The PDK used here is IHP SG13G2 with a modified .lib file: the timing, capacitance and power values were changed, while the .lef, .gds and wire RC files are unchanged. All results below are for the modified .lib, and differ from what the original PDK gives.

===== src/rtl/instr_mem_loader_pkg.sv =====
// instr_mem_loader_pkg: shared states, width defaults and frame helpers for the program loader.
package instr_mem_loader_pkg;

    localparam int INSTR_W_DEF = 16;
    localparam int ADDR_W_DEF  = 8;
    localparam bit BIG_ENDIAN  = 1'b1;

    typedef enum logic [2:0] {
        S_IDLE,
        S_LEN_H,
        S_LEN_L,
        S_DATA_H,
        S_DATA_L,
        S_CHK,
        S_DONE,
        S_ERR
    } state_e;

    function automatic logic [15:0] pack_word(input logic [7:0] first, input logic [7:0] second);
        return BIG_ENDIAN ? {first, second} : {second, first};
    endfunction

    function automatic logic len_ok(input logic [15:0] n, input int aw);
        return (n != 16'd0) && (int'(n) <= (1 << aw));
    endfunction

endpackage


===== src/rtl/instr_mem_loader_byte_pair_assembler.sv =====
// instr_mem_loader_byte_pair_assembler: pairs payload bytes into words and keeps the running XOR checksum.
module instr_mem_loader_byte_pair_assembler
    import instr_mem_loader_pkg::*;
#(
    parameter int INSTR_W = INSTR_W_DEF
) (
    input  logic               clk_i,
    input  logic               reset_i,
    input  logic               clear_i,
    input  logic               hi_en_i,
    input  logic               lo_en_i,
    input  logic [7:0]         byte_i,
    output logic               word_valid_o,
    output logic [INSTR_W-1:0] word_o,
    output logic [7:0]         chk_o
);

    logic [7:0]         hi_q;
    logic [7:0]         chk_q;
    logic [INSTR_W-1:0] word_q;
    logic               valid_q;

    always_ff @(posedge clk_i) begin
        if (reset_i) begin
            hi_q    <= '0;
            chk_q   <= '0;
            word_q  <= '0;
            valid_q <= 1'b0;
        end else begin
            valid_q <= lo_en_i;
            if (clear_i)
                chk_q <= '0;
            else if (hi_en_i || lo_en_i)
                chk_q <= chk_q ^ byte_i;
            if (hi_en_i)
                hi_q <= byte_i;
            if (lo_en_i)
                word_q <= INSTR_W'(pack_word(hi_q, byte_i));
        end
    end

    assign word_valid_o = valid_q;
    assign word_o       = word_q;
    assign chk_o        = chk_q;

endmodule


===== src/rtl/instr_mem_loader.sv =====
// instr_mem_loader: loads the MiniMIPS instruction memory from a framed, checksummed byte stream
// and holds the CPU until a load completes cleanly.
module instr_mem_loader
    import instr_mem_loader_pkg::*;
#(
    parameter int INSTR_W = INSTR_W_DEF,
    parameter int ADDR_W  = ADDR_W_DEF
) (
    input  logic               clk,
    input  logic               reset,
    input  logic               start,
    input  logic               byte_valid,
    input  logic [7:0]         byte_data,
    output logic               byte_ready,
    output logic               wr_en,
    output logic [ADDR_W-1:0]  wr_addr,
    output logic [INSTR_W-1:0] wr_data,
    output logic               cpu_hold,
    output logic               load_done,
    output logic               load_err,
    output logic [ADDR_W:0]    words_loaded
);

    state_e            state_q;
    logic              byte_ready_q;
    logic              cpu_hold_q;
    logic              load_done_q;
    logic              load_err_q;
    logic [7:0]        len_hi_q;
    logic [15:0]       len_q;
    logic [ADDR_W:0]   words_q;
    logic [ADDR_W-1:0] wr_addr_q;
    logic [7:0]        chk;
    logic              accept;
    logic              can_start;
    logic [15:0]       len_in;

    assign accept    = byte_valid && byte_ready_q;
    assign can_start = start && (state_q == S_IDLE || state_q == S_DONE || state_q == S_ERR);
    assign len_in    = {len_hi_q, byte_data};

    instr_mem_loader_byte_pair_assembler #(.INSTR_W(INSTR_W)) u_asm (
        .clk_i        (clk),
        .reset_i      (reset),
        .clear_i      (can_start),
        .hi_en_i      (accept && state_q == S_DATA_H),
        .lo_en_i      (accept && state_q == S_DATA_L),
        .byte_i       (byte_data),
        .word_valid_o (wr_en),
        .word_o       (wr_data),
        .chk_o        (chk)
    );

    always_ff @(posedge clk) begin
        if (reset) begin
            state_q      <= S_IDLE;
            byte_ready_q <= 1'b0;
            cpu_hold_q   <= 1'b1;
            load_done_q  <= 1'b0;
            load_err_q   <= 1'b0;
            len_hi_q     <= '0;
            len_q        <= '0;
            words_q      <= '0;
            wr_addr_q    <= '0;
        end else begin
            // The count advances as each write retires, so it saturates at N by construction.
            if (wr_en)
                words_q <= words_q + (ADDR_W+1)'(1);
            case (state_q)
                S_IDLE, S_DONE, S_ERR: begin
                    if (can_start) begin
                        state_q      <= S_LEN_H;
                        byte_ready_q <= 1'b1;
                        cpu_hold_q   <= 1'b1;
                        load_done_q  <= 1'b0;
                        load_err_q   <= 1'b0;
                        words_q      <= '0;
                        wr_addr_q    <= '0;
                    end
                end
                S_LEN_H: begin
                    if (accept) begin
                        len_hi_q <= byte_data;
                        state_q  <= S_LEN_L;
                    end
                end
                S_LEN_L: begin
                    if (accept) begin
                        len_q <= len_in;
                        if (len_ok(len_in, ADDR_W)) begin
                            state_q <= S_DATA_H;
                        end else begin
                            state_q      <= S_ERR;
                            byte_ready_q <= 1'b0;
                            load_err_q   <= 1'b1;
                        end
                    end
                end
                S_DATA_H: begin
                    if (accept)
                        state_q <= S_DATA_L;
                end
                S_DATA_L: begin
                    if (accept) begin
                        wr_addr_q <= words_q[ADDR_W-1:0];
                        state_q   <= (int'(words_q) + 1 == int'(len_q)) ? S_CHK : S_DATA_H;
                    end
                end
                S_CHK: begin
                    if (accept) begin
                        byte_ready_q <= 1'b0;
                        if (byte_data == chk) begin
                            state_q     <= S_DONE;
                            cpu_hold_q  <= 1'b0;
                            load_done_q <= 1'b1;
                        end else begin
                            state_q    <= S_ERR;
                            load_err_q <= 1'b1;
                        end
                    end
                end
            endcase
        end
    end

    assign byte_ready   = byte_ready_q;
    assign wr_addr      = wr_addr_q;
    assign cpu_hold     = cpu_hold_q;
    assign load_done    = load_done_q;
    assign load_err     = load_err_q;
    assign words_loaded = words_q;

endmodule


===== config.mk =====
export PLATFORM = ihp-sg13g2
export DESIGN_NAME = instr_mem_loader
export DESIGN_NICKNAME = d
export VERILOG_FILES = /design/src/rtl/instr_mem_loader_pkg.sv /design/src/rtl/instr_mem_loader_byte_pair_assembler.sv /design/src/rtl/instr_mem_loader.sv
export SDC_FILE = /design/constraint.sdc
export NUM_CORES = 1
export LEC_CHECK = 0
export BUFFER_PORTS_ARGS = -buffer_cell sg13g2_buf_4
export CORE_MARGIN = 20
export CORE_UTILIZATION = 60
export CTS_BUF_LIST = sg13g2_buf_8
export CTS_CLUSTER_DIAMETER = 150
export CTS_CLUSTER_SIZE = 6
export DETAILED_ROUTE_END_ITERATION = 10
export GPL_TIMING_DRIVEN = 1
export LIB_FILES = /design/modified/sg13g2_stdcell_typ_1p20V_25C.lib
export PLACE_DENSITY = 0.83
export SLEW_MARGIN = 20
export SYNTH_ARGS = -nofsm -noshare
export SYNTH_HDL_FRONTEND = slang
export SYNTH_HIERARCHICAL = 1
export SYNTH_SLANG_ARGS = --single-unit

===== constraint.sdc =====
create_clock -name clk -period 2.1 [get_ports clk]
set_input_delay 0.21 -clock clk [delete_from_list [all_inputs] [get_ports clk]]
set_output_delay 0.21 -clock clk [all_outputs]
set_load 0.1 [all_outputs]

===== ihp-sg13g2_excerpts/config.mk =====
# Some lines of ihp-sg13g2/config.mk
# The design's config.mk overrides what is set with ?=.
export DONT_USE_CELLS += \
sg13g2_lgcp_1 \
sg13g2_sighold \
sg13g2_slgcp_1 \
sg13g2_dfrbp_2
export IO_PLACER_V ?= Metal2
export IO_PLACER_H ?= Metal3
export CORE_MARGIN ?= 17.5
export PLACE_DENSITY ?= 0.65
export MIN_ROUTING_LAYER    ?= Metal2
export MAX_ROUTING_LAYER    ?= Metal5

===== ihp-sg13g2_excerpts/tech.lef =====
# Some lines of ihp-sg13g2/lef/sg13g2_tech.lef
LAYER Metal2
  TYPE ROUTING ;
  DIRECTION VERTICAL ;
  PITCH 0.48 ;
  WIDTH 0.20 ;
END Metal2
LAYER Metal3
  TYPE ROUTING ;
  DIRECTION HORIZONTAL ;
  PITCH 0.42 ;
  WIDTH 0.20 ;
END Metal3
LAYER Metal4
  TYPE ROUTING ;
  DIRECTION VERTICAL ;
  PITCH 0.48 ;
  WIDTH 0.20 ;
END Metal4
LAYER Metal5
  TYPE ROUTING ;
  DIRECTION HORIZONTAL ;
  PITCH 0.42 ;
  WIDTH 0.20 ;
END Metal5
# Some lines of ihp-sg13g2/lef/sg13g2_stdcell.lef
SITE CoreSite
  CLASS CORE ;
  SIZE 0.48 BY 3.78 ;
END CoreSite

===== ihp-sg13g2_excerpts/setRC.tcl =====
# Some lines of ihp-sg13g2/setRC.tcl
# Resistance in kohm and capacitance in pF, per um of wire. Final timing uses extracted values instead.
set_layer_rc -layer Metal2 -resistance 2.53519E-03 -capacitance 1.69121E-04
set_layer_rc -layer Metal3 -resistance 1.54329E-03 -capacitance 1.82832E-04
set_layer_rc -layer Metal4 -resistance 6.31424E-04 -capacitance 1.66454E-04
set_layer_rc -layer Metal5 -resistance 6.84051E-04 -capacitance 8.57431E-05
set_wire_rc -signal -resistance 2.07259E-03 -capacitance 1.73072E-04
set_wire_rc -clock -resistance 2.48603E-03 -capacitance 1.44812E-04

===== ihp-sg13g2_excerpts/modified/cells.lib =====
/* Modified .lib (not the original IHP SG13G2 values) */
/* An excerpt, not the whole library; the values are the modified ones that the flow read. Cells:
   for some kinds of gate, the type with the most instances after synthesis of run 1. It also covers
   part of the worst setup path after synthesis of run 1. Delay tables are given for some arcs of
   that path, cut to the rows and columns near its slews and loads. Further tables are examples,
   with their first few index points only. Everything else is left out. */
/* /design/modified/sg13g2_stdcell_typ_1p20V_25C.lib (modified) */
library (sg13g2_stdcell_typ_1p20V_25C) {
  delay_model : table_lookup;
  capacitive_load_unit (1,pf);
  leakage_power_unit : "1pW";
  time_unit : "1ns";
  voltage_unit : "1V";
  nom_voltage : 1.2;
  power_lut_template (POWER_7x7ds1) {
    variable_1 : input_transition_time;
    variable_2 : total_output_net_capacitance;
  }
  lu_table_template (TIMING_DELAY_7x7ds1) {
    variable_1 : input_net_transition;
    variable_2 : total_output_net_capacitance;
  }
  power_lut_template (passive_POWER_7x1ds1) {
    variable_1 : input_transition_time;
  }
  cell (sg13g2_a21oi_1) {
    area : 9.072;
    cell_leakage_power : 97.3055;
    pin (Y) {
      direction : "output";
      function : "!((A1*A2)+B1)";
      timing () {
        related_pin : "A2";
        timing_sense : negative_unate;
        timing_type : combinational;
        cell_rise (TIMING_DELAY_7x7ds1) {
          index_1 ("0.0966, 0.174");
          index_2 ("0.001, 0.0234, 0.039");
          values ( \
            "0.0930994, 0.245993, 0.34734", \
            "0.112152, 0.277173, 0.379495" \
          );
        }
      }
      internal_power () {
        related_pin : "B1";
        rise_power (POWER_7x7ds1) {
          index_1 ("0.0186, 0.0966, 0.174");
          index_2 ("0.001, 0.0234, 0.039");
          values ( \
            "0.00257959, 0.00309428, 0.0030468", \
            "0.00251122, 0.00280801, 0.00286326", \
            "0.00268836, 0.00271996, 0.0027884" \
          );
        }
      }
    }
    pin (A1) {
      direction : "input";
      capacitance : 0.00295364;
      rise_capacitance : 0.0029262;
      fall_capacitance : 0.00298108;
    }
    pin (A2) {
      direction : "input";
      capacitance : 0.0029885;
      rise_capacitance : 0.0030339;
      fall_capacitance : 0.0029431;
    }
    pin (B1) {
      direction : "input";
      capacitance : 0.00282072;
      rise_capacitance : 0.00288982;
      fall_capacitance : 0.00275163;
    }
  }
  cell (sg13g2_and2_1) {
    area : 9.072;
    cell_leakage_power : 156.875;
    pin (X) {
      direction : "output";
      function : "(A*B)";
      timing () {
        related_pin : "A";
        timing_sense : positive_unate;
        timing_type : combinational;
        cell_rise (TIMING_DELAY_7x7ds1) {
          index_1 ("0.0186, 0.0966, 0.174");
          index_2 ("0.001, 0.0234");
          values ( \
            "0.052375, 0.106715", \
            "0.0778049, 0.132914", \
            "0.0944927, 0.150254" \
          );
        }
      }
    }
    pin (A) {
      direction : "input";
      capacitance : 0.00211032;
      rise_capacitance : 0.00211183;
      fall_capacitance : 0.00210881;
    }
    pin (B) {
      direction : "input";
      capacitance : 0.00210498;
      rise_capacitance : 0.00214928;
      fall_capacitance : 0.00206067;
    }
  }
  cell (sg13g2_buf_2) {
    area : 9.072;
    cell_leakage_power : 143.421;
    pin (X) {
      direction : "output";
      function : "A";
      timing () {
        related_pin : "A";
        timing_sense : positive_unate;
        timing_type : combinational;
        cell_rise (TIMING_DELAY_7x7ds1) {
          index_1 ("0.0186, 0.0966");
          index_2 ("0.001, 0.0468");
          values ( \
            "0.0700854, 0.157753", \
            "0.116886, 0.205904" \
          );
        }
      }
    }
    pin (A) {
      direction : "input";
      capacitance : 0.00227876;
      rise_capacitance : 0.00231681;
      fall_capacitance : 0.0022407;
    }
  }
  cell (sg13g2_dfrbpq_1) {
    area : 48.9888;
    cell_leakage_power : 530.937;
    pin (Q) {
      direction : "output";
      function : "IQ";
      timing () {
        related_pin : "CLK";
        timing_sense : non_unate;
        timing_type : rising_edge;
        cell_rise (TIMING_DELAY_7x7ds1) {
          index_1 ("0.0186, 0.0966");
          index_2 ("0.108, 0.18");
          values ( \
            "0.647923, 0.930755", \
            "0.701859, 0.984871" \
          );
        }
      }
    }
    pin (CLK) {
      direction : "input";
      capacitance : 0.00265889;
      rise_capacitance : 0.00285058;
      fall_capacitance : 0.00243526;
      internal_power () {
        rise_power (passive_POWER_7x1ds1) {
          index_1 ("0.0186, 0.0966");
          values ( \
            "0.00961072, 0.00927463" \
          );
        }
      }
    }
    pin (D) {
      direction : "input";
      capacitance : 0.00136284;
      rise_capacitance : 0.00135315;
      fall_capacitance : 0.00137253;
    }
    pin (RESET_B) {
      direction : "input";
      capacitance : 0.00488319;
      rise_capacitance : 0.00489273;
      fall_capacitance : 0.00487524;
    }
    ff (IQ,IQN) {
      clear : "RESET_B'";
      clocked_on : "CLK";
      next_state : "D";
    }
  }
  cell (sg13g2_inv_1) {
    area : 5.4432;
    cell_leakage_power : 56.7029;
    pin (Y) {
      direction : "output";
      function : "!(A)";
      timing () {
        related_pin : "A";
        timing_sense : negative_unate;
        timing_type : combinational;
        cell_rise (TIMING_DELAY_7x7ds1) {
          index_1 ("0.0186, 0.0966, 0.174");
          index_2 ("0.001, 0.0234");
          values ( \
            "0.0224155, 0.0925376", \
            "0.0434184, 0.138843", \
            "0.0539106, 0.175523" \
          );
        }
      }
    }
    pin (A) {
      direction : "input";
      capacitance : 0.00197854;
      rise_capacitance : 0.00201425;
      fall_capacitance : 0.00194284;
    }
  }
  cell (sg13g2_mux2_1) {
    area : 18.144;
    cell_leakage_power : 381.825;
    pin (X) {
      direction : "output";
      function : "(!S*A0)+(S*A1)";
      timing () {
        related_pin : "A0";
        timing_sense : positive_unate;
        timing_type : combinational;
        cell_rise (TIMING_DELAY_7x7ds1) {
          index_1 ("0.0186, 0.0966, 0.174");
          index_2 ("0.001, 0.0234, 0.039");
          values ( \
            "0.0762072, 0.144328, 0.187146", \
            "0.110464, 0.178905, 0.221816", \
            "0.133775, 0.203078, 0.246127" \
          );
        }
      }
    }
    pin (A0) {
      direction : "input";
      capacitance : 0.002002;
      rise_capacitance : 0.00203257;
      fall_capacitance : 0.00197142;
    }
    pin (A1) {
      direction : "input";
      capacitance : 0.00207692;
      rise_capacitance : 0.00210737;
      fall_capacitance : 0.00204647;
    }
    pin (S) {
      direction : "input";
      capacitance : 0.00363622;
      rise_capacitance : 0.00366954;
      fall_capacitance : 0.0036029;
    }
  }
  cell (sg13g2_nand2_1) {
    area : 7.2576;
    cell_leakage_power : 72.3086;
    pin (Y) {
      direction : "output";
      function : "!(A*B)";
      timing () {
        related_pin : "A";
        timing_sense : negative_unate;
        timing_type : combinational;
        cell_fall (TIMING_DELAY_7x7ds1) {
          index_1 ("0.174, 0.3294, 0.6408");
          index_2 ("0.001, 0.0234");
          values ( \
            "0.0670882, 0.205222", \
            "0.0850007, 0.262298", \
            "0.110403, 0.346519" \
          );
        }
      }
      internal_power () {
        related_pin : "B";
        rise_power (POWER_7x7ds1) {
          index_1 ("0.0186, 0.0966");
          index_2 ("0.001, 0.0234, 0.039");
          values ( \
            "0.00174552, 0.00187754, 0.00185545", \
            "0.00160901, 0.00175573, 0.00176038" \
          );
        }
      }
    }
    pin (A) {
      direction : "input";
      capacitance : 0.00219331;
      rise_capacitance : 0.00222501;
      fall_capacitance : 0.00216161;
    }
    pin (B) {
      direction : "input";
      capacitance : 0.00226337;
      rise_capacitance : 0.00235298;
      fall_capacitance : 0.00217375;
    }
  }
  cell (sg13g2_nand3_1) {
    area : 9.072;
    pin (Y) {
      direction : "output";
      function : "!(A*B*C)";
      timing () {
        related_pin : "C";
        timing_sense : negative_unate;
        timing_type : combinational;
        cell_fall (TIMING_DELAY_7x7ds1) {
          index_1 ("0.0186, 0.0966");
          index_2 ("0.001, 0.0234, 0.039");
          values ( \
            "0.0582941, 0.196363, 0.291152", \
            "0.0845508, 0.228238, 0.323535" \
          );
        }
      }
    }
    pin (A) {
      direction : "input";
      capacitance : 0.00218863;
      rise_capacitance : 0.00221596;
      fall_capacitance : 0.00216129;
    }
    pin (B) {
      direction : "input";
      capacitance : 0.00228721;
      rise_capacitance : 0.00236733;
      fall_capacitance : 0.00220709;
    }
    pin (C) {
      direction : "input";
      capacitance : 0.00226417;
      rise_capacitance : 0.00235619;
      fall_capacitance : 0.00217215;
    }
  }
  cell (sg13g2_nor2_1) {
    area : 7.2576;
    cell_leakage_power : 111.117;
    pin (Y) {
      direction : "output";
      function : "!(A+B)";
    }
    pin (A) {
      direction : "input";
      capacitance : 0.00294946;
      rise_capacitance : 0.00292181;
      fall_capacitance : 0.0029771;
    }
    pin (B) {
      direction : "input";
      capacitance : 0.00283149;
      rise_capacitance : 0.00290299;
      fall_capacitance : 0.00275998;
    }
  }
  cell (sg13g2_nor3_1) {
    area : 9.072;
    pin (Y) {
      direction : "output";
      function : "!(A+B+C)";
      timing () {
        related_pin : "B";
        timing_sense : negative_unate;
        timing_type : combinational;
        cell_rise (TIMING_DELAY_7x7ds1) {
          index_1 ("0.174, 0.3294, 0.6408");
          index_2 ("0.001, 0.0234");
          values ( \
            "0.155144, 0.448684", \
            "0.184149, 0.517812", \
            "0.22259, 0.634607" \
          );
        }
      }
    }
    pin (A) {
      direction : "input";
      capacitance : 0.00292065;
      rise_capacitance : 0.00288103;
      fall_capacitance : 0.00296027;
    }
    pin (B) {
      direction : "input";
      capacitance : 0.00293159;
      rise_capacitance : 0.00292227;
      fall_capacitance : 0.00294092;
    }
    pin (C) {
      direction : "input";
      capacitance : 0.0028118;
      rise_capacitance : 0.00288689;
      fall_capacitance : 0.0027367;
    }
  }
  cell (sg13g2_o21ai_1) {
    area : 9.072;
    cell_leakage_power : 172.23;
    pin (Y) {
      direction : "output";
      function : "!((A1+A2)*B1)";
      timing () {
        related_pin : "A1";
        timing_sense : negative_unate;
        timing_type : combinational;
        cell_rise (TIMING_DELAY_7x7ds1) {
          index_1 ("0.0186, 0.0966, 0.174");
          index_2 ("0.001, 0.0234, 0.039");
          values ( \
            "0.0634994, 0.212446, 0.314435", \
            "0.0905809, 0.24323, 0.345488", \
            "0.10819, 0.269577, 0.372209" \
          );
        }
      }
    }
    pin (A1) {
      direction : "input";
      capacitance : 0.00249495;
      rise_capacitance : 0.00256349;
      fall_capacitance : 0.0024264;
    }
    pin (A2) {
      direction : "input";
      capacitance : 0.00247204;
      rise_capacitance : 0.00261038;
      fall_capacitance : 0.00233371;
    }
    pin (B1) {
      direction : "input";
      capacitance : 0.00237513;
      rise_capacitance : 0.00244172;
      fall_capacitance : 0.00230853;
    }
  }
  cell (sg13g2_or2_1) {
    area : 9.072;
    cell_leakage_power : 142.47;
    pin (X) {
      direction : "output";
      function : "(A+B)";
      timing () {
        related_pin : "B";
        timing_sense : positive_unate;
        timing_type : combinational;
        cell_rise (TIMING_DELAY_7x7ds1) {
          index_1 ("0.174, 0.3294, 0.6408, 1.263");
          index_2 ("0.001, 0.0234, 0.039");
          values ( \
            "0.15091, 0.244941, 0.305575", \
            "0.192391, 0.29128, 0.351614", \
            "0.248976, 0.358777, 0.418621", \
            "0.320104, 0.449263, 0.509144" \
          );
        }
      }
    }
    pin (A) {
      direction : "input";
      capacitance : 0.00249344;
      rise_capacitance : 0.00248389;
      fall_capacitance : 0.00250297;
    }
    pin (B) {
      direction : "input";
      capacitance : 0.00232009;
      rise_capacitance : 0.00237245;
      fall_capacitance : 0.00226772;
    }
  }
  cell (sg13g2_tiehi) {
    area : 7.2576;
    cell_leakage_power : 66.776;
    pin (L_HI) {
      direction : "output";
      function : "1";
    }
  }
  cell (sg13g2_xor2_1) {
    area : 14.5152;
    cell_leakage_power : 290.163;
    pin (X) {
      direction : "output";
      function : "(A^B)";
      timing () {
        related_pin : "A";
        timing_sense : non_unate;
        timing_type : combinational;
        cell_rise (TIMING_DELAY_7x7ds1) {
          index_1 ("0.0186, 0.0966");
          index_2 ("0.001, 0.0234");
          values ( \
            "0.0722332, 0.23452", \
            "0.107428, 0.275233" \
          );
        }
      }
    }
    pin (A) {
      direction : "input";
      capacitance : 0.00540055;
      rise_capacitance : 0.00546483;
      fall_capacitance : 0.00533627;
    }
    pin (B) {
      direction : "input";
      capacitance : 0.00482747;
      rise_capacitance : 0.00490376;
      fall_capacitance : 0.00475118;
    }
  }
}

# results with the modified .lib
# --- After elaboration in Yosys (flattened, before gate mapping) ---
# Cells that the tools add are included.
word_totals:
  regBits: 81
  input_bits: 12
  word_cells: 90
op_classes:
  n_addsub: 2
  n_lt_le_gt_ge: 1
  eq_ne: 18
  muxes: 33
  bitwise_logic: 1
  reduce_logical: 22
op_table:
  columns: ["op", "n"]
  rows:
  - ["9-bit 2-to-1 mux", 3]
  - ["3-bit 2-to-1 mux", 8]
  - ["2-bit != test (second input constant)", 9]
  - ["3-bit case mux with 6 select lines", 1]
  - ["10-bit by 16-bit equality test with 1-bit output", 1]
  - ["16-bit by 9-bit less-or-equal comparator with 1-bit output (second input constant)", 1]
  - ["8-bit 2-to-1 mux", 2]
  - ["8-bit case mux with 2 select lines", 1]
  - ["16-bit nonzero test", 1]
  - ["1-bit 2-to-1 mux", 14]
  - ["3-bit equality test (second input constant)", 4]
  - ["6-bit AND reduction", 2]
  - ["9-bit by 1-bit adder with 10-bit output (second input constant)", 1]
  - ["9-bit by 1-bit adder with 9-bit output (second input constant)", 1]
  - ["8-bit equality test", 1]
  - ["8-bit XOR", 1]
  - ["3-bit by 2-bit equality test with 1-bit output (second input constant)", 2]
  - ["1-bit case mux with 3 select lines", 2]
  - ["1-bit logical AND", 5]
  - ["5-bit AND reduction", 1]
  - ["1-bit case mux with 2 select lines", 2]
  - ["2-bit AND reduction", 2]
  - ["4-bit AND reduction", 1]
  - ["2-bit nonzero test", 2]
  - ["other kinds (7)", 9]

# --- Longest topological paths before layout ---
# Gate-level depths: netlist of run 1.
logic_depth:
  ltp_word: 6
  ltp_mapped: 9
  mapped_depth_nobuf: 6

# --- Hierarchy ---
# Netlist of run 1, hierarchy kept.
modules_own_cells:
  columns: ["module", "instances", "cells_each", "area_per_inst_um2", "seq_area_each_um2"]
  rows:
  - ["instr_mem_loader", 1, 314, 5045.8, 2351.5]
  - ["instr_mem_loader_byte_pair_assembler", 1, 143, 2667.2, 1616.6]

# --- Worst setup path before layout of run 1 ---
# No wires, ideal clock.
synth_path:
  kind: "flip-flop to flip-flop"
  start: "register byte_ready_q, in the netlist byte_ready"
  end: "register wr_addr_q[4], in the netlist wr_addr[4]"
  setup_time_ns: 0.184
  arrival_ns: 1.932
  required_ns: 1.916
  setup_slack_ns: -0.016
  path_stages_with_launch: 7
  path_buffers: 1
  path_cell_list: "dfrbpq_1 -> nand2_1 -> nor3_1 -> or2_1 -> buf_2 -> nand3_1 -> a21oi_1"
synth_between:
  elab_chain_len: 3
synth_rtl:
  columns: ["element", "line_no", "source"]
  rows:
  - ["from (decl)", "instr_mem_loader.sv:25", "logic byte_ready_q;"]
  - ["from (signal assigned)", "instr_mem_loader.sv:57", "byte_ready_q <= 1'b0;"]
  - ["from (signal assigned)", "instr_mem_loader.sv:73", "byte_ready_q <= 1'b1;"]
  - ["from (signal assigned)", "instr_mem_loader.sv:94", "byte_ready_q <= 1'b0;"]
  - ["1-bit logical AND", "instr_mem_loader.sv:38", "assign accept = byte_valid && byte_ready_q;"]
  - ["2-bit != test (no source line)", null, null]
  - ["3-bit AND reduction (no source line)", null, null]
  - ["to (signal assigned)", "instr_mem_loader.sv:105", "wr_addr_q <= words_q[ADDR_W-1:0];"]
  - ["to (decl)", "instr_mem_loader.sv:32", "logic [ADDR_W-1:0] wr_addr_q;"]
# Every way passes these cells.
# A chain may end at the register's enable or synchronous reset.

# --- Final worst setup path of run 1 ---
layout_path:
  start: "register words_q[5], in the netlist words_loaded[5]"
  end: "register state_q[2]"
layout_between:
  elab_chain_len: 5
layout_rtl:
  columns: ["element", "line_no", "source"]
  rows:
  - ["from (decl)", "instr_mem_loader.sv:31", "logic [ADDR_W:0] words_q;"]
  - ["from (signal assigned)", "instr_mem_loader.sv:68", "words_q <= words_q + (ADDR_W+1)'(1);"]
  - ["9-bit by 1-bit adder with 10-bit output", "instr_mem_loader.sv:106", "state_q <= (int'(words_q) + 1 == int'(len_q)) ? S_CHK : S_DATA_H;"]
  - ["10-bit by 16-bit equality test with 1-bit output", "instr_mem_loader.sv:106", null]
  - ["3-bit 2-to-1 mux", "instr_mem_loader.sv:106", null]
  - ["3-bit 2-to-1 mux", "instr_mem_loader.sv:104", "if (accept) begin"]
  - ["3-bit case mux with 6 select lines", "instr_mem_loader.sv:69", "case (state_q)"]
  - ["to (signal assigned)", "instr_mem_loader.sv:106", null]
  - ["to (decl)", "instr_mem_loader.sv:24", "state_e state_q;"]
# Every way passes these cells. The select of a mux whose other input is x is not followed.

# --- Cells and area after synthesis of run 1, for the excerpt's cell types ---
synth_cells_by_type:
  columns: ["cell", "n", "total_area_um2"]
  rows:
  - ["dfrbpq_1", 81, 3968.1]
  - ["nand2_1", 77, 558.8]
  - ["a21oi_1", 55, 499.0]
  - ["nor2_1", 30, 217.7]
  - ["xor2_1", 24, 348.4]
  - ["o21ai_1", 22, 199.6]
  - ["nand3_1", 15, 136.1]
  - ["and2_1", 13, 117.9]
  - ["buf_2", 10, 90.7]
  - ["mux2_1", 9, 163.3]
  - ["or2_1", 8, 72.6]
  - ["nor3_1", 7, 63.5]
  - ["inv_1", 5, 27.2]
  - ["tiehi", 2, 14.5]
  - ["types not in the excerpt (18)", 99, 1235.6]
  - ["all cells", 457, 7713.0]

# --- Cell delays on the worst setup path before layout of run 1 ---
# No wires, ideal clock.
synth_launch:
  kind: "flip-flop to flip-flop"
  launch_clock_arrival_ns: 0.0000
synth_path_arcs:
  columns: ["cell", "pins", "edges", "in_slew_ns", "output_load_pF", "cell_delay_ns", "out_arrival_ns"]
  rows:
  - ["dfrbpq_1", "CLK -> Q", "rise -> rise", 0.0000, 0.1096, 0.6414, 0.6414]
  - ["nand2_1", "A -> Y", "rise -> fall", 0.6372, 0.0189, 0.2987, 0.9401]
  - ["nor3_1", "B -> Y", "fall -> rise", 0.2344, 0.0221, 0.4571, 1.3972]
  - ["or2_1", "B -> X", "rise -> rise", 0.4399, 0.0023, 0.2185, 1.6157]
  - ["buf_2", "A -> X", "rise -> rise", 0.0506, 0.0188, 0.1237, 1.7394]
  - ["nand3_1", "C -> Y", "rise -> fall", 0.0633, 0.0029, 0.0856, 1.8250]
  - ["a21oi_1", "A2 -> Y", "fall -> rise", 0.1443, 0.0014, 0.1074, 1.9324]
synth_path_end:
  arrival_ns: 1.9324
  required_ns: 1.9162
  setup_slack_ns: -0.0162

# results with the modified .lib
==> results_dict.tcl, run 1 <==
set metrics [dict create \
    ys.flop_type "dfrbpq_1" \
    wl_per_cell_um 22.49 \
    htree_levels 4 \
    vias 3478 \
    start_util 0.6238 \
    yosysMostFrequentCell "dfrbpq_1" \
    period_share 0.8890 \
    cts_tree "done" \
    cts_resized 0 \
    antenna_left 0 \
    fin_hold_ws_ns 0.1412 \
    remaining_drc_errors 0 \
    drtIter0Drc 195 \
    leakagePower_nw 268.0 \
    numCtsBuffers 17 \
    worstSkewPairLatency_ns 0.27 \
    powerDensity_nw_per_um2 332.6 \
    clock_path_buffers 2 \
    port_buffers 49 \
    layout.nets 623 \
    dieArea_um2 23530 \
    outcome "finished, violations left" \
    rsz0062_at_grt "false" \
    ioPinCount 50 \
    path_cells "nand4_1 -> nor3_2 -> nor3_1 -> or4_1 -> or4_1 -> o21ai_1" \
    ys_ff_latch 81 \
    gp_congestion 0.4992 \
    dieWidth_um 153.4 \
    clkSinkCount 81 \
    violations "max-fanout violations" \
    cp.required_ns 2.20 \
    crit_slowest_cell "dfrbpq_1" \
    path_max_fanout 6 \
    slew_viol_final 0 \
    ff2ff_setup_slack_ns 0.23 \
    antenna_found_initial 0 \
    fin_skew_ns 0.005037 \
    dp_slack_ns 0.2724 \
    tightestPinTransition_ns 0.4536 \
    routed_wl_mm 14.03 \
    hold_buffers 0 \
    fin_util 0.7529 \
    dp_hpwl_mm 10.94 \
    avgViaCountPerCell 5.574 \
    synth_top_area_cell "dfrbpq_1" \
    relSlewSlack 0.8191 \
    clk_pin_slew_worst_paths_ns 0.04 \
    ys_warn_count 4 \
    drtPass1Iterations 4 \
    fin_crit_ns 1.867 \
    drv_fanout 1 \
    end_kind "register" \
    max_freq_mhz 535.7 \
    grt_start_max_net_pins 17 \
    grt_usage 0.08453 \
    yosysSeqAreaShare 0.5145 \
    yosys-top-cells-area "dfrbpq_1 51%, nand2_1 7.2%, a21oi_1 6.5%" \
    ir_worst_vdd_v 0.002229 \
    design.core.area_um2 12370 \
    syn_area_per_cell_um2 16.88 \
    path_class "reg -> reg" \
    finalHoldViolations 0 \
    arrival_ns 1.97 \
    synth_common_cells "81 x dfrbpq_1, 77 x nand2_1, 55 x a21oi_1" \
    postCtsSetupBuffers 0 \
    die_h_um 153.4 \
    drive_above_1_share 0.1186 \
    crit_top_cell "or4_1" \
    hold_path_class "in -> reg" \
    finalSetupTns_ns 0 \
    setup_slack_ns 0.2331 \
    ys_types 32 \
    nWellTaps 0 \
    worstSetupStartpointType "register" \
    diodes 0 \
    syn_inst 457 \
    syn-cell-area_um2 7713 \
    drv_cap 0 \
    cts_root_buf "buf_8" \
    grt-ovfl-total 0 \
    crit_path_max_incr_delay_ns 0.38 \
    rows 29 \
    synth_top_area_share 0.5145 \
    grt_pass1_vias 3623 \
    grt_pass1_wl_mm 22.84 \
    setup_viol 0 \
    synthToLayoutAreaGrowth_pct 20.70 \
]
==> through the flow <==
step                cell area [um2]  power, mW  cells
floorplan                      8290      2.035    536
global placement               8827      2.095    592
detailed placement             8827      2.098    592
CTS                            9310      3.110    624
global route                   9310      3.198    624
finish                         9310      3.097    624
==> critical path, delay by kind of cell (launching register included) <==
family          cells  cell delay (ns)
simple gates        5             1.26
flops               1             0.38
compound gates      1             0.04
==> registers in the layout (all words and copies together) (netlist names), 3 cells and up <==
name / count
wr_addr: 8
u_asm/hi_q: 8
words_loaded: 9
len_q: 16
u_asm/word_o: 16
len_hi_q: 8
u_asm/chk_o: 8
state_q: 3
==> power by group <==
group	total [mW]	internal, mW	switching (mW)
Combinational	0.226	0.0748	0.152
Clock	1.02	0.618	0.397
Sequential	1.85	1.84	0.0166
==> kinds of logic (layout without fill, tap and decap cells) <==
logic type | count (synthesis) | count (layout) | share of synthesized area
other cells | 2 | 81 | 0.001882
buf+inv | 36 | 124 | 0.06210
simple gates | 215 | 215 | 0.2404
xor+xnor | 33 | 33 | 0.06210
compound gates | 81 | 81 | 0.09786
flops | 81 | 81 | 0.5145
mux | 9 | 9 | 0.02117
==> cells in the final DEF, fill, tap and decap left out, types with 3 or more instances in the layout <==
cell type,synthesis,routed
or2_1,8,8
a21oi_1,55,55
mux2_1,9,9
xor2_1,24,24
tiehi,2,81
dfrbpq_1,81,79
nand2_1,77,77
nand4_1,4,4
and3_1,3,3
and2_1,13,13
nor3_1,7,7
nor2_1,30,30
or4_1,5,5
buf_8,4,17
nand2b_1,29,29
o21ai_1,22,22
inv_1,5,20
nor2b_1,7,7
xnor2_1,9,9
buf_1,10,37
nor4_1,8,8
buf_4,4,49
a221oi_1,3,3
nand3_1,15,15
==> path summary, 6_finish.rpt <==
path                              start                           end  cells past startpoint
min                               reset  u_asm/word_o[0]$_SDFFE_PP0P_                      2
max reg2reg  words_loaded[5]$_SDFF_PP0_       state_q[2]$_SDFFE_PP0P_                      6
min reg2reg     wr_addr[2]$_SDFFE_PP0P_       wr_addr[2]$_SDFFE_PP0P_                      2
max          words_loaded[5]$_SDFF_PP0_       state_q[2]$_SDFFE_PP0P_                      6
==> routing by layer <==
layer   part of all wire  vias up  track usage  wire length [um]
Metal5                 0        -            0                 0
Metal2              0.53     1568       0.2206              7469
Metal3              0.43       81       0.1286              6058
Metal4             0.036        0            0               504
Metal1                 -     1829            -                 -
==> cell type report <==
class                      instances  area (um2)
multi-input combinational        338        3251
timing repair buffer              87       988.8
tie                               81       587.9
sequential                        81        3972
clock buffer                      17       401.0
clock inverter                    15       81.65
fill                             541        3055
inverter                           5       27.22
Note: power is estimated with default switching activity, not from simulation.
==> run 2, diff against run 1 <==
--- a/config.mk
+++ b/config.mk
@@ -6,15 +6,16 @@
 export NUM_CORES = 1
 export LEC_CHECK = 0
 export BUFFER_PORTS_ARGS = -buffer_cell sg13g2_buf_4
+export CAP_MARGIN = 20
 export CORE_MARGIN = 20
-export CORE_UTILIZATION = 60
+export CORE_UTILIZATION = 64
 export CTS_BUF_LIST = sg13g2_buf_8
 export CTS_CLUSTER_DIAMETER = 150
 export CTS_CLUSTER_SIZE = 6
 export DETAILED_ROUTE_END_ITERATION = 10
 export GPL_TIMING_DRIVEN = 1
 export LIB_FILES = /design/modified/sg13g2_stdcell_typ_1p20V_25C.lib
-export PLACE_DENSITY = 0.83
+export PLACE_DENSITY = 0.88
 export SLEW_MARGIN = 20
 export SYNTH_ARGS = -nofsm -noshare
 export SYNTH_HDL_FRONTEND = slang
==> constraint.sdc (replaced) <==
create_clock -name clk -period 2.4 [get_ports clk]
set_input_delay 0.24 -clock clk [delete_from_list [all_inputs] [get_ports clk]]
set_output_delay 0.24 -clock clk [all_outputs]
set_load 0.1 [all_outputs]
# results with the modified .lib
==> results_dict.tcl, run 2 (synthesized netlist as in run 1, its figures left out) <==
set metrics [dict create \
    die_h_um 149.8 \
    routed_wl_mm 14.65 \
    antenna_found_initial 0 \
    path_class "reg -> reg" \
    max_freq_mhz 504.8 \
    violations "max-fanout violations" \
    drtPass1Iterations 4 \
    gr-usage-metal3 0.1354 \
    drv_fanout 1 \
    relSlewSlack 0.8175 \
    period_share 0.8254 \
    ir_worst_vdd_v 0.005629 \
    path_max_fanout 8 \
    powerDensity_nw_per_um2 291.9 \
    drive_above_1_share 0.1147 \
    reg2reg_to "u_asm/hi_q[7]$_SDFFE_PP0P_" \
    gp_congestion 0.5082 \
    cts_resized 0 \
    antenna_left 0 \
    avgViaCountPerCell 5.683 \
    wl_per_cell_um 23.67 \
    multi_input_area_um2 3251 \
    finalHoldViolations 0 \
    end_kind "register" \
    numCtsBuffers 17 \
    outcome "finished, violations left" \
    drv_cap 0 \
    reg2reg_depth 7 \
    worstSkewPairLatency_ns 0.28 \
    final_cell_area_um2 9268 \
    dpl_cell_area_um2 8785 \
    port_buffers 49 \
    startpoint "state_q[0]$_SDFFE_PP0P_" \
    cp.required_ns 2.47 \
    cp-endpoint "u_asm/hi_q[7]$_SDFFE_PP0P_" \
    arrival_ns 2.05 \
    grtUsagemetal4 0.003138 \
    grt_usage 0.09240 \
    clock_path_buffers 2 \
    dp_slack_ns 0.4454 \
    start_util 0.6659 \
    clkSinkCount 81 \
    ioPinCount 50 \
    finalPower_mw 2.705 \
    regArea_um2 3968 \
    postCtsSetupBuffers 0 \
    grt_use_metal2 0.2448 \
    diodes 0 \
    setup_slack_ns 0.4191 \
    grt_pass1_wl_mm 22.89 \
    dieArea_um2 22430 \
    nFillCells 470 \
    ff2ff_setup_slack_ns 0.42 \
    cts_tree "done" \
    rows 28 \
    leakagePower_nw 214.1 \
    setup_viol 0 \
    tightestPinTransition_ns 0.4575 \
    drtIter0Drc 291 \
    clk_pin_slew_worst_paths_ns 0.04 \
    grt-ovfl-total 0 \
    hold_path_class "in -> reg" \
    busiest_layer "Metal2" \
    fin_skew_ns 0.008189 \
    grt_pass1_vias 3468 \
    design.core.area_um2 11580 \
    slew_viol_final 0 \
    layout.nets 618 \
    finalSetupTns_ns 0 \
    hold_depth 2 \
    remaining_drc_errors 0 \
    dieWidth_um 149.8 \
    dp_hpwl_mm 11.16 \
    final_cell_mix "81 x dfrbpq_1, 81 x tiehi, 77 x nand2_1" \
    htree_levels 4 \
    r2r-start "state_q[0]$_SDFFE_PP0P_" \
    nWellTaps 0 \
    grt_start_max_net_pins 17 \
    hold_buffers 0 \
    synthToLayoutAreaGrowth_pct 20.16 \
    fin_crit_ns 1.981 \
    cts_root_buf "buf_8" \
    worstSetupStartpointType "register" \
    rsz0062_at_grt "false" \
    vias 3518 \
]
[run 2: cell count changes in the layout (fill, tap and decap cells not counted)]
cell      previous run  this run
buf_2                1         0
dfrbpq_2             2         0
dfrbpq_1            79        81
buf_1               37        33
[run 2: worst min-delay path by stage]
stage                                     from                             to  slack (ns)
finish                                   reset         len_q[14]$_SDFFE_PP0P_        0.16
global route                             reset         len_q[14]$_SDFFE_PP0P_        0.14
CTS                                      reset         len_q[14]$_SDFFE_PP0P_        0.15
detailed placement  u_asm/hi_q[7]$_SDFFE_PP0P_  u_asm/word_o[15]$_SDFFE_PP0P_        0.38
global placement        len_q[14]$_SDFFE_PP0P_         len_q[14]$_SDFFE_PP0P_        0.38
floorplan           u_asm/hi_q[7]$_SDFFE_PP0P_  u_asm/word_o[15]$_SDFFE_PP0P_        0.36
[run 2: layout make-up]
class,instances,area share
sequential,81,0.4282
multi-input combinational,338,0.3508
timing repair buffer,82,0.1026
tie,81,0.06343
clock buffer,17,0.04327
clock inverter,15,0.008810
inverter,5,0.002937
[run 2: worst max-delay path, cell delays in order, from the launching register on]
cell and delay (ns):
dfrbpq_1 0.34, buf_1 0.18, nand3_1 0.19, nor2_1 0.37, buf_1 0.29, buf_1 0.20, nand2_1 0.09, a21oi_1 0.11
[run 2: power by group]
part | switching (mW) | internal [mW]
clock network | 0.343 | 0.541
registers | 0.0121 | 1.61
logic | 0.136 | 0.0652
total | 0.491 | 2.21
[run 2: per-stage QoR]
stage               hold WS (ns)  cells  utilization
finish                    0.1551    619       0.8001
global route              0.1399    619       0.8001
CTS                       0.1466    619       0.8001
detailed placement        0.3795    587       0.7585
global placement          0.3753    587       0.7585
floorplan                 0.3554    536            -
[run 2: metal layers]
metal | routed length (um) | vias up
Metal1 | - | 1821
Metal2 | 7751 | 1586
Metal3 | 6181 | 111
Metal4 | 716 | 0
Metal5 | 0 | -
==> run 3, diff against run 2 <==
--- a/config.mk
+++ b/config.mk
@@ -8,14 +8,14 @@
 export BUFFER_PORTS_ARGS = -buffer_cell sg13g2_buf_4
 export CAP_MARGIN = 20
 export CORE_MARGIN = 20
-export CORE_UTILIZATION = 64
+export CORE_UTILIZATION = 54
 export CTS_BUF_LIST = sg13g2_buf_8
 export CTS_CLUSTER_DIAMETER = 150
 export CTS_CLUSTER_SIZE = 6
 export DETAILED_ROUTE_END_ITERATION = 10
 export GPL_TIMING_DRIVEN = 1
 export LIB_FILES = /design/modified/sg13g2_stdcell_typ_1p20V_25C.lib
-export PLACE_DENSITY = 0.88
+export PLACE_DENSITY = 0.78
 export SLEW_MARGIN = 20
 export SYNTH_ARGS = -nofsm -noshare
 export SYNTH_HDL_FRONTEND = slang
==> constraint.sdc (replaced) <==
create_clock -name clk -period 1.8 [get_ports clk]
set_input_delay 0.18 -clock clk [delete_from_list [all_inputs] [get_ports clk]]
set_output_delay 0.18 -clock clk [all_outputs]
set_load 0.1 [all_outputs]
# results with the modified .lib
==> results_dict.tcl, run 3 (synthesized netlist as in run 1, its figures left out) <==
set metrics [dict create \
    numCtsBuffers 17 \
    worstSetupStartpointType "register" \
    max_freq_mhz 588.8 \
    antenna_left 0 \
    remaining_drc_errors 0 \
    path_buf_inv 2 \
    path_cells "buf_1 -> nor2b_1 -> nand2b_1 -> nor2_2 -> buf_2 -> nand2_1 -> a21oi_1" \
    crit_path_max_incr_delay_ns 0.36 \
    ioPinCount 50 \
    nWellTaps 0 \
    nFillCells 648 \
    routed_wl_mm 13.75 \
    drtIter0Drc 153 \
    design.core.area_um2 13500 \
    powerDensity_nw_per_um2 386.2 \
    start_util 0.5714 \
    dieWidth_um 159.5 \
    drv_cap 0 \
    htree_levels 4 \
    finalHoldViolations 0 \
    leakagePower_nw 338.8 \
    antenna_found_initial 0 \
    hold_end "len_q[0]$_SDFFE_PP0P_" \
    setup_viol 0 \
    grt-ovfl-total 0 \
    cts_tree "done" \
    tightestPinTransition_ns 0.4261 \
    period_share 0.9435 \
    crit_family "simple AND/OR/NAND/NOR gates" \
    grt_pass1_wl_mm 22.08 \
    slew_viol_final 0 \
    hp-start "reset" \
    arrival_ns 1.79 \
    fin_crit_ns 1.698 \
    grt_pass1_vias 3507 \
    regArea_um2 3984 \
    outcome "finished, violations left" \
    cts_root_buf "buf_8" \
    drive_above_1_share 0.1374 \
    hold_depth 2 \
    path_max_fanout 7 \
    gp_congestion 0.5259 \
    drtPass1Iterations 4 \
    ir_worst_vdd_v 0.008358 \
    relSlewSlack 0.8301 \
    die_h_um 159.5 \
    diodes 0 \
    path_class "reg -> reg" \
    dieArea_um2 25450 \
    fin_util 0.6934 \
    final_cell_mix "81 x tiehi, 77 x nand2_1, 72 x dfrbpq_1" \
    wl_per_cell_um 21.97 \
    multi_input_area_um2 3270 \
    hold_path_class "in -> reg" \
    dp_hpwl_mm 10.74 \
    reg2reg_to "len_q[3]$_SDFFE_PP0P_" \
    r2r-start "state_q[1]$_SDFFE_PP0P_" \
    grt_start_max_net_pins 17 \
    synthToLayoutAreaGrowth_pct 21.36 \
    reg2reg_depth 7 \
    avgViaCountPerCell 5.465 \
    grt_usage 0.07529 \
    clkSinkCount 81 \
    violations "max-fanout violations" \
    hold_buffers 0 \
    end_kind "register" \
    crit_slowest_cell "dfrbpq_1" \
    rows 30 \
    worstSkewPairLatency_ns 0.28 \
    vias 3421 \
    drv_fanout 1 \
    final_common_cell "tiehi" \
    fin_skew_ns 0.004813 \
    layout.nets 625 \
    ff2ff_setup_slack_ns 0.10 \
    rsz0062_at_grt "false" \
    clock_path_buffers 2 \
    cp.required_ns 1.89 \
    finalSetupTns_ns 0 \
    port_buffers 49 \
    clk_pin_slew_worst_paths_ns 0.04 \
]
[run 3: cell type report]
cell class / count / share of cell area
clock buffers: 17 / 0.04284
clock inverters: 15 / 0.008723
inverters: 5 / 0.002908
multi-input cells: 338 / 0.3493
flip-flops and latches: 81 / 0.4257
tie cells: 81 / 0.06280
repair buffers: 89 / 0.1078
[run 3: per-layer routing]
layer / up-vias / track usage / wire length (um)
Metal1: 1836 / - / -
Metal2: 1514 / 0.1865 / 7211
Metal3: 71 / 0.1218 / 6192
Metal4: 0 / 0 / 349
Metal5: - / 0 / 0
[run 3: timing repair]
action | 4_1_cts | 5_1_grt
setup endpoints to repair | 0 | 4
gates resized for setup | 0 | 3
setup buffers | 0 | 1
[run 3: through the flow]
step,setup WS [ns],hold WS [ns],power [mW],instance area (um2),cells
2_1_floorplan,0.001326,0.3040,2.376,8310,536
3_3_place_gp,0.1596,0.3792,2.446,8854,593
3_5_place_dp,0.1316,0.3855,2.449,8854,593
4_1_cts,0.1243,0.09419,3.635,9337,625
5_1_grt,0.0003035,0.09043,3.735,9360,626
6_report,0.1018,0.1036,3.615,9360,626
[run 3: power by group]
part	internal [mW]	switching (mW)
registers	2.15	0.0169
clock network	0.721	0.464
logic	0.0888	0.178
[run 3: how the worst max path moves through the flow]
stage                     slack, ns  cells past startpoint                       start                           end
after floorplan               0.001                      8  words_loaded[0]$_SDFF_PP0_       state_q[2]$_SDFFE_PP0P_
after global placement         0.16                      7     state_q[1]$_SDFFE_PP0P_  u_asm/word_o[8]$_SDFFE_PP0P_
after detailed placement       0.13                      7  words_loaded[0]$_SDFF_PP0_       state_q[1]$_SDFFE_PP0P_
after CTS                      0.12                      7  words_loaded[0]$_SDFF_PP0_       state_q[1]$_SDFFE_PP0P_
after global routing         0.0003                      7     state_q[1]$_SDFFE_PP0P_  u_asm/word_o[2]$_SDFFE_PP0P_
final                          0.10                      7     state_q[1]$_SDFFE_PP0P_         len_q[3]$_SDFFE_PP0P_
